==> src/rtl/matmul_apb_master.sv <==
// matmul_apb_master: single-outstanding APB4 requester for the matrix-multiplier
// register port. One command in, one SETUP/ACCESS transfer out, one response back.
// Optional feature macro: MATMUL_APB_BUSY_GATE_EN. When it is defined, write
// commands are held off while busy_i is high. Reads are always accepted so that
// software can keep polling status.
//
// state  | meaning
// IDLE   | bus idle, ready to accept a command
// SETUP  | psel high, penable low (one cycle)
// ACCESS | psel and penable high, waiting for pready or timeout
// RESP   | response presented until rsp_ready_i
module matmul_apb_master #(
  parameter int BUS_WIDTH      = 32,
  parameter int ADDR_WIDTH     = 16,
  parameter int STRB_WIDTH     = 4,
  parameter int TIMEOUT_CYCLES = 256
) (
  input  logic                  clk_i,
  input  logic                  rst_ni,
  input  logic                  cmd_valid_i,
  output logic                  cmd_ready_o,
  input  logic                  cmd_write_i,
  input  logic [ADDR_WIDTH-1:0] cmd_addr_i,
  input  logic [BUS_WIDTH-1:0]  cmd_wdata_i,
  input  logic [STRB_WIDTH-1:0] cmd_strb_i,
  output logic                  rsp_valid_o,
  input  logic                  rsp_ready_i,
  output logic [BUS_WIDTH-1:0]  rsp_rdata_o,
  output logic                  rsp_slverr_o,
  output logic                  rsp_timeout_o,
  output logic                  psel_o,
  output logic                  penable_o,
  output logic                  pwrite_o,
  output logic [ADDR_WIDTH-1:0] paddr_o,
  output logic [BUS_WIDTH-1:0]  pwdata_o,
  output logic [STRB_WIDTH-1:0] pstrb_o,
  input  logic [BUS_WIDTH-1:0]  prdata_i,
  input  logic                  pready_i,
  input  logic                  pslverr_i,
  input  logic                  busy_i
);

  typedef enum logic [1:0] {IDLE, SETUP, ACCESS, RESP} state_t;

  // Counter is sized for the largest legal timeout (65535).
  localparam logic [15:0] LP_CNT_LAST = 16'(TIMEOUT_CYCLES - 1);

  state_t                r_state, w_state_nxt;
  logic [15:0]           r_cnt;
  logic                  r_pwrite;
  logic [ADDR_WIDTH-1:0] r_paddr;
  logic [BUS_WIDTH-1:0]  r_pwdata;
  logic [STRB_WIDTH-1:0] r_pstrb;
  logic [BUS_WIDTH-1:0]  r_rdata;
  logic                  r_slverr;
  logic                  r_timeout;

  logic w_gate;
  logic w_accept;
  logic w_done;
  logic w_expire;

`ifdef MATMUL_APB_BUSY_GATE_EN
  assign w_gate = ~(cmd_write_i & busy_i);
`else
  // busy_i only matters when the gate is built in.
  logic w_unused_busy;
  assign w_unused_busy = busy_i;
  assign w_gate        = 1'b1;
`endif

  assign w_accept = (r_state == IDLE) & w_gate & cmd_valid_i;
  assign w_done   = (r_state == ACCESS) & pready_i;
  assign w_expire = (r_state == ACCESS) & ~pready_i & (r_cnt == LP_CNT_LAST);

  // State register.
  always_ff @(posedge clk_i or negedge rst_ni) begin
    if (!rst_ni) r_state <= IDLE;
    else         r_state <= w_state_nxt;
  end

  // Next-state logic.
  always_comb begin
    w_state_nxt = r_state;
    case (r_state)
      IDLE:    if (w_accept) w_state_nxt = SETUP;
      SETUP:   w_state_nxt = ACCESS;
      ACCESS:  if (w_done || w_expire) w_state_nxt = RESP;
      RESP:    if (rsp_ready_i) w_state_nxt = IDLE;
      default: w_state_nxt = IDLE;
    endcase
  end

  // Control outputs decoded from state; cmd_ready is forced low during reset.
  always_comb begin
    cmd_ready_o = 1'b0;
    psel_o      = 1'b0;
    penable_o   = 1'b0;
    rsp_valid_o = 1'b0;
    case (r_state)
      IDLE:    cmd_ready_o = w_gate & rst_ni;
      SETUP:   psel_o      = 1'b1;
      ACCESS:  begin psel_o = 1'b1; penable_o = 1'b1; end
      RESP:    rsp_valid_o = 1'b1;
      default: ;
    endcase
  end

  // Wait-state counter: counts pready-low ACCESS cycles, cleared when the response is taken.
  always_ff @(posedge clk_i or negedge rst_ni) begin
    if (!rst_ni)                             r_cnt <= '0;
    else if ((r_state == RESP) && rsp_ready_i) r_cnt <= '0;
    else if ((r_state == ACCESS) && !pready_i && !w_expire) r_cnt <= r_cnt + 16'd1;
  end

  // Command latch; reads carry zero data and strobes onto the bus.
  always_ff @(posedge clk_i or negedge rst_ni) begin
    if (!rst_ni) begin
      r_pwrite <= 1'b0;
      r_paddr  <= '0;
      r_pwdata <= '0;
      r_pstrb  <= '0;
    end else if (w_accept) begin
      r_pwrite <= cmd_write_i;
      r_paddr  <= cmd_addr_i;
      r_pwdata <= cmd_write_i ? cmd_wdata_i : '0;
      r_pstrb  <= cmd_write_i ? cmd_strb_i  : '0;
    end
  end

  // Response capture at the end of ACCESS, either completion or timeout.
  always_ff @(posedge clk_i or negedge rst_ni) begin
    if (!rst_ni) begin
      r_rdata   <= '0;
      r_slverr  <= 1'b0;
      r_timeout <= 1'b0;
    end else if (w_done) begin
      r_rdata   <= r_pwrite ? '0 : prdata_i;
      r_slverr  <= pslverr_i;
      r_timeout <= 1'b0;
    end else if (w_expire) begin
      r_rdata   <= '0;
      r_slverr  <= 1'b1;
      r_timeout <= 1'b1;
    end
  end

  assign pwrite_o      = r_pwrite;
  assign paddr_o       = r_paddr;
  assign pwdata_o      = r_pwdata;
  assign pstrb_o       = r_pstrb;
  assign rsp_rdata_o   = r_rdata;
  assign rsp_slverr_o  = r_slverr;
  assign rsp_timeout_o = r_timeout;

endmodule

==> config.mk <==
export PLATFORM = asap7
export DESIGN_NAME = matmul_apb_master
export DESIGN_NICKNAME = d
export VERILOG_FILES = /design/src/rtl/matmul_apb_master.sv
export SDC_FILE = /design/constraint.sdc
export NUM_CORES = 1
export LEC_CHECK = 0
export BUFFER_PORTS_ARGS = -buffer_cell BUFx4_ASAP7_75t_R
export CORE_MARGIN = 2
export CORE_UTILIZATION = 57
export CORNER = WC
export CTS_BUF_LIST = BUFx2_ASAP7_75t_R
export CTS_CLUSTER_DIAMETER = 25
export DETAILED_ROUTE_END_ITERATION = 16
export PLACE_DENSITY = 0.91
export SLEW_MARGIN = 20
export SYNTH_ARGS = -nofsm -noshare
export SYNTH_HDL_FRONTEND = slang
export SYNTH_SLANG_ARGS = --single-unit
export TNS_END_PERCENT = 10
==> constraint.sdc <==
# times in ps, capacitances in fF
create_clock -name clk_i -period 770 [get_ports clk_i]
set_clock_uncertainty 5 [all_clocks]
set_input_delay 0 -clock clk_i [delete_from_list [all_inputs] [get_ports clk_i]]
set_output_delay 0 -clock clk_i [all_outputs]
set_load 1 [all_outputs]
==> impl_metrics.py, run 1 <==
metrics = {
    "floorplan": {
        "die_x_um": 14.9,
        "floorplan.initialDensity_pct": 59.3,
        "die_h_um": 14.9,
        "rows": 39,
        "io_pins": 183,
    },
    "outcome": {
        "haltStage": "global routing (5_1_grt)",
        "error": "[ERROR DPL-0038] Utilization greater than 100%, impossible to legalize",
        "status": "aborted with a tool error",
    },
    "synthesis": {
        "synth_xor_area_share_pct": 1.90,
        "syn_area_per_cell_um2": 0.154,
        "synthCells": 439,
        "yosysTopAreaCell": "DFFASRHQNx1",
        "synth-seq-area-share_pct": 59.0,
        "synth_top_area_share_pct": 59.0,
        "yosys.area_share.adder_pct": 0,
        "yosys.area_share.simple_pct": 13.9,
        "synth_cell_type_count": 24,
        "netlist_area_um2": 67.5,
        "synth_comb_area_leader": "compound AO/OA/AOI/OAI gates",
        "synth_compound_area_share_pct": 16.3,
        "synth.top_cells.by_area": "DFFASRHQNx1, AO21x1, AO22x1, AND3x1, INVx1",
        "ys_ff_latch": 105,
        "yosysWarnings": 1,
    },
    "global_routing": {
        "grt_max_degree": 60,
    },
    "clock_tree": {
        "htree_levels": 3,
        "cts_setup_buffers": 0,
        "clock_path_buffers": 2,
        "cts_buffers": 9,
        "clockRootBuffer": "BUFx2",
        "cts_sinks": 105,
        "cts_hold_buf": 162,
    },
    "place": {
        "numPortBuffers": 181,
        "globalplace.congestion": 0.570,
        "hpwlAfterDp_um": 1370,
    },
}
==> synthesized netlist by cell type, drive strengths merged <==
library cell and number:
AOI22 1, AND2 26, AO22 32, OA211 2
INV 91, OR3 8, AND4 1, OR2 3
XOR2 8, NOR2 4, AO21 55, DFFASRHQN 105
OA21 1, OR5 4, AND3 47, BUF 27
AOI21 5, OAI21 8, OR4 6, TIEHI 1
AND5 1, NAND2 3
==> logic make-up after synthesis <==
| kind of cell | after synthesis |
|---|---|
| buffers and inverters | 118 |
| flip-flops | 105 |
| AO/OA/AOI/OAI | 104 |
| AND/OR/NAND/NOR | 103 |
| XOR/XNOR | 8 |
| other | 1 |
==> metrics by stage <==
step                      setup WS, ps  hold WS, ps  cells  util, %  area (um^2)
after detailed placement           257         31.7    780     80.4         91.4
after CTS                          217        -65.7    957     91.8          104
after floorplan                    280        -33.2    543        -         72.0
after global placement             261         31.4    778     80.1         91.0
==> run 2, diff against run 1 <==
CORE_UTILIZATION = 40   (was 57)
CTS_BUF_LIST = unset   (was BUFx2_ASAP7_75t_R)
CTS_CLUSTER_DIAMETER = unset   (was 25)
PLACE_DENSITY = unset   (was 0.91)
PLACE_DENSITY_LB_ADDON = 0.15   (was unset)
==> run 2 against run 1 <==
The run now ends clean. Synthesized cell count is the same. Area after synthesis did not move.
==> impl_metrics.py, run 2 <==
metrics = {
    "timing": {
        "fin_crit_ps": 529,
        "maxSlewHeadroom_pct": 29.7,
        "worstMarginPinSlew_ps": 225,
        "finalHoldViolCount": 0,
        "finalCritPeriodShare_pct": 68.8,
        "final.setup.tns_ps": 0,
        "max_freq_mhz": 1890,
        "maxSlewViolCount": 0,
        "rsz0062_at_grt": "false",
        "finalSetupViolCount": 0,
    },
    "pwr": {
        "power.density_mw_per_mm2": 4970,
        "power.total_mw": 0.560,
        "power_leakage_nw": 1300,
        "peakVddDrop_mv": 1.44,
    },
    "critical_path": {
        "reg2reg_to": "rsp_rdata_o[1]$_DFFE_PN0P_",
        "crit_start": "r_cnt[11]$_DFFE_PN0P_",
        "crit_fanout": 14,
        "worst_setup_path_end_kind": "register",
        "cp.required_ps": 859,
        "endpoint": "rsp_rdata_o[1]$_DFFE_PN0P_",
        "rr_worst_depth": 8,
        "reg2reg_from": "r_cnt[11]$_DFFE_PN0P_",
        "startpoint_type": "register",
        "critPathKind": "reg -> reg",
        "r2r_slack_ps": 241,
        "crit_arrival_ps": 619,
    },
    "floorplan": {
        "io_pins": 183,
        "floorplan.initialDensity_pct": 41.2,
        "die_x_um": 17.0,
        "dieArea_um2": 289,
        "die_h_um": 17.0,
        "core_area_um2": 164,
        "rows": 47,
    },
    "clock_tree": {
        "cts_buffers": 9,
        "clock_path_buffers": 2,
        "insertion_delay_ps": 98,
        "cts_sinks": 105,
        "cts_hold_buf": 164,
        "cts_setup_buffers": 0,
        "clockRootBuffer": "BUFx4",
        "clk_pin_slew_ps": 43,
        "cts_tree": "built",
        "htree_levels": 3,
    },
    "synthesis": {
        "synth.most_common_cell": "DFFASRHQNx1",
        "synth_cell_type_count": 24,
        "synth-main-ff-cell": "DFFASRHQNx1",
        "synth-seq-area-share_pct": 59.0,
        "ys_ff_latch": 105,
        "yosysWarnings": 1,
        "netlist_top_cells_count": "DFFASRHQNx1, INVx1, AO21x1",
        "yosysTopAreaCell": "DFFASRHQNx1",
        "synth_top_area_share_pct": 59.0,
        "synthCells": 439,
        "netlist_area_um2": 67.5,
        "synth.top_cells.by_area": "DFFASRHQNx1, AO21x1, AO22x1, AND3x1, INVx1",
        "async_flop_share_pct": 100,
        "syn_area_per_cell_um2": 0.154,
    },
    "routing": {
        "dr.first_iter.drc_count": 100,
        "wire_per_inst_um": 1.92,
        "dr.pass1.iters": 4,
        "routed_wl_um": 2040,
        "antenna_left": 0,
        "route.detailed.drc": 0,
        "dr_total_vias": 6367,
        "vias_per_cell": 5.97,
    },
    "place": {
        "hpwlAfterDp_um": 1320,
        "placed_cells": 798,
        "dpl-instance-area_um2": 92.1,
        "numPortBuffers": 181,
        "globalplace.congestion": 0.562,
    },
    "cells_and_area": {
        "diodes": 0,
        "nNetsFinal": 1059,
        "post-route-util_pct": 68.7,
        "layout_commonest_cell": "BUFx2",
        "drive_gt1_share_pct": 51.0,
        "layout_common_cells": "BUFx2, BUFx4, DFFASRHQNx1, TIEHIx1, INVx1",
        "fin_area_um2": 113,
        "fin_cells": 1066,
        "n_fill_cell": 814,
        "seqCellArea_um2": 39.8,
        "multi_input_area_um2": 21.7,
        "syn_to_final_growth_pct": 66.9,
    },
    "global_routing": {
        "grt_util_all_layers_pct": 8.01,
        "grt-ovfl-total": 0,
        "grt_max_degree": 63,
        "grt_pass1_vias": 5699,
        "grt_first_pass_wirelength_um": 2930,
    },
    "hold_path": {
        "min_from": "cmd_write_i",
        "hp-class": "in -> reg",
    },
    "run": {
        "drv_cap": 0,
    },
    "outcome": {
        "status": "finished clean",
    },
}
run 2: cell counts after synthesis:
No cell type changed its count.
run 2: layout make-up:
cell class | instances | share of cell area [%]
Sequential cell | 105 | 35.4
Timing Repair Buffer | 440 | 33.5
Multi-Input combinational cell | 215 | 19.2
Tie cell | 105 | 4.08
Inverter | 91 | 3.54
Tap cell | 94 | 2.43
Clock buffer | 12 | 1.31
Clock inverter | 4 | 0.531
run 2: how the worst min path moves through the flow:
stage	end	slack [ps]	depth (start not counted)
2_1_floorplan	paddr_o[0]$_DFFE_PN0P_	-33	0
3_3_place_gp	rsp_timeout_o$_DFFE_PN0P_	32	2
3_5_place_dp	rsp_timeout_o$_DFFE_PN0P_	32	2
4_1_cts	pwdata_o[28]$_DFFE_PN0P_	-51	3
5_1_grt	pwrite_o$_DFFE_PN0P_	0.8	3
6_report	pwrite_o$_DFFE_PN0P_	8	3
run 2: power by group:
| part | switching [mW] | internal, mW | total, mW |
|---|---|---|---|
| Combinational | 0.115 | 0.165 | 0.281 |
| Sequential | 0.0193 | 0.186 | 0.206 |
| Clock | 0.0424 | 0.0302 | 0.0726 |
| Total | 0.177 | 0.382 | 0.560 |
run 2: logic make-up (layout without fill, tap and decap cells):
family,after synthesis,count (layout),synth area share (%)
AND/OR/NAND/NOR,103,103,13.9
buffers and inverters,118,547,8.84
AO/OA/AOI/OAI,104,104,16.3
flip-flops,105,105,59.0
other,1,105,0.0648
XOR/XNOR,8,8,1.90
run 2: stage by stage:
| stage | setup WS (ps) | hold slack [ps] |
|---|---|---|
| 4_1_cts | 249 | -51.5 |
| 5_1_grt | 231 | 0.816 |
| 2_1_floorplan | 280 | -33.2 |
| 3_5_place_dp | 258 | 32.0 |
| 6_report | 241 | 7.99 |
| 3_3_place_gp | 256 | 31.9 |
run 2: layer usage:
metal / wire, um / vias to the layer above / part of all wire (%) / GRT usage (%)
M7: 0 / - / 0 / 0
M6: 0 / 0 / 0 / 0
M5: 145 / 2 / 7.1 / 3.50
M4: 218 / 138 / 11 / 3.11
M3: 1020 / 454 / 50 / 16.5
M2: 655 / 3398 / 32 / 16.0
M1: - / 2375 / - / -
run 2: worst max-delay path, cell delays in order (launching register included):
cell and delay (ps):
DFFASRHQNx1 114, AND4x1 59, AND5x1 87, AND3x1 53
OAI21x1 41, BUFx4f 54, BUFx6f 37, AO22x1 44
BUFx2 31
Power figures use the tool's default switching activity.
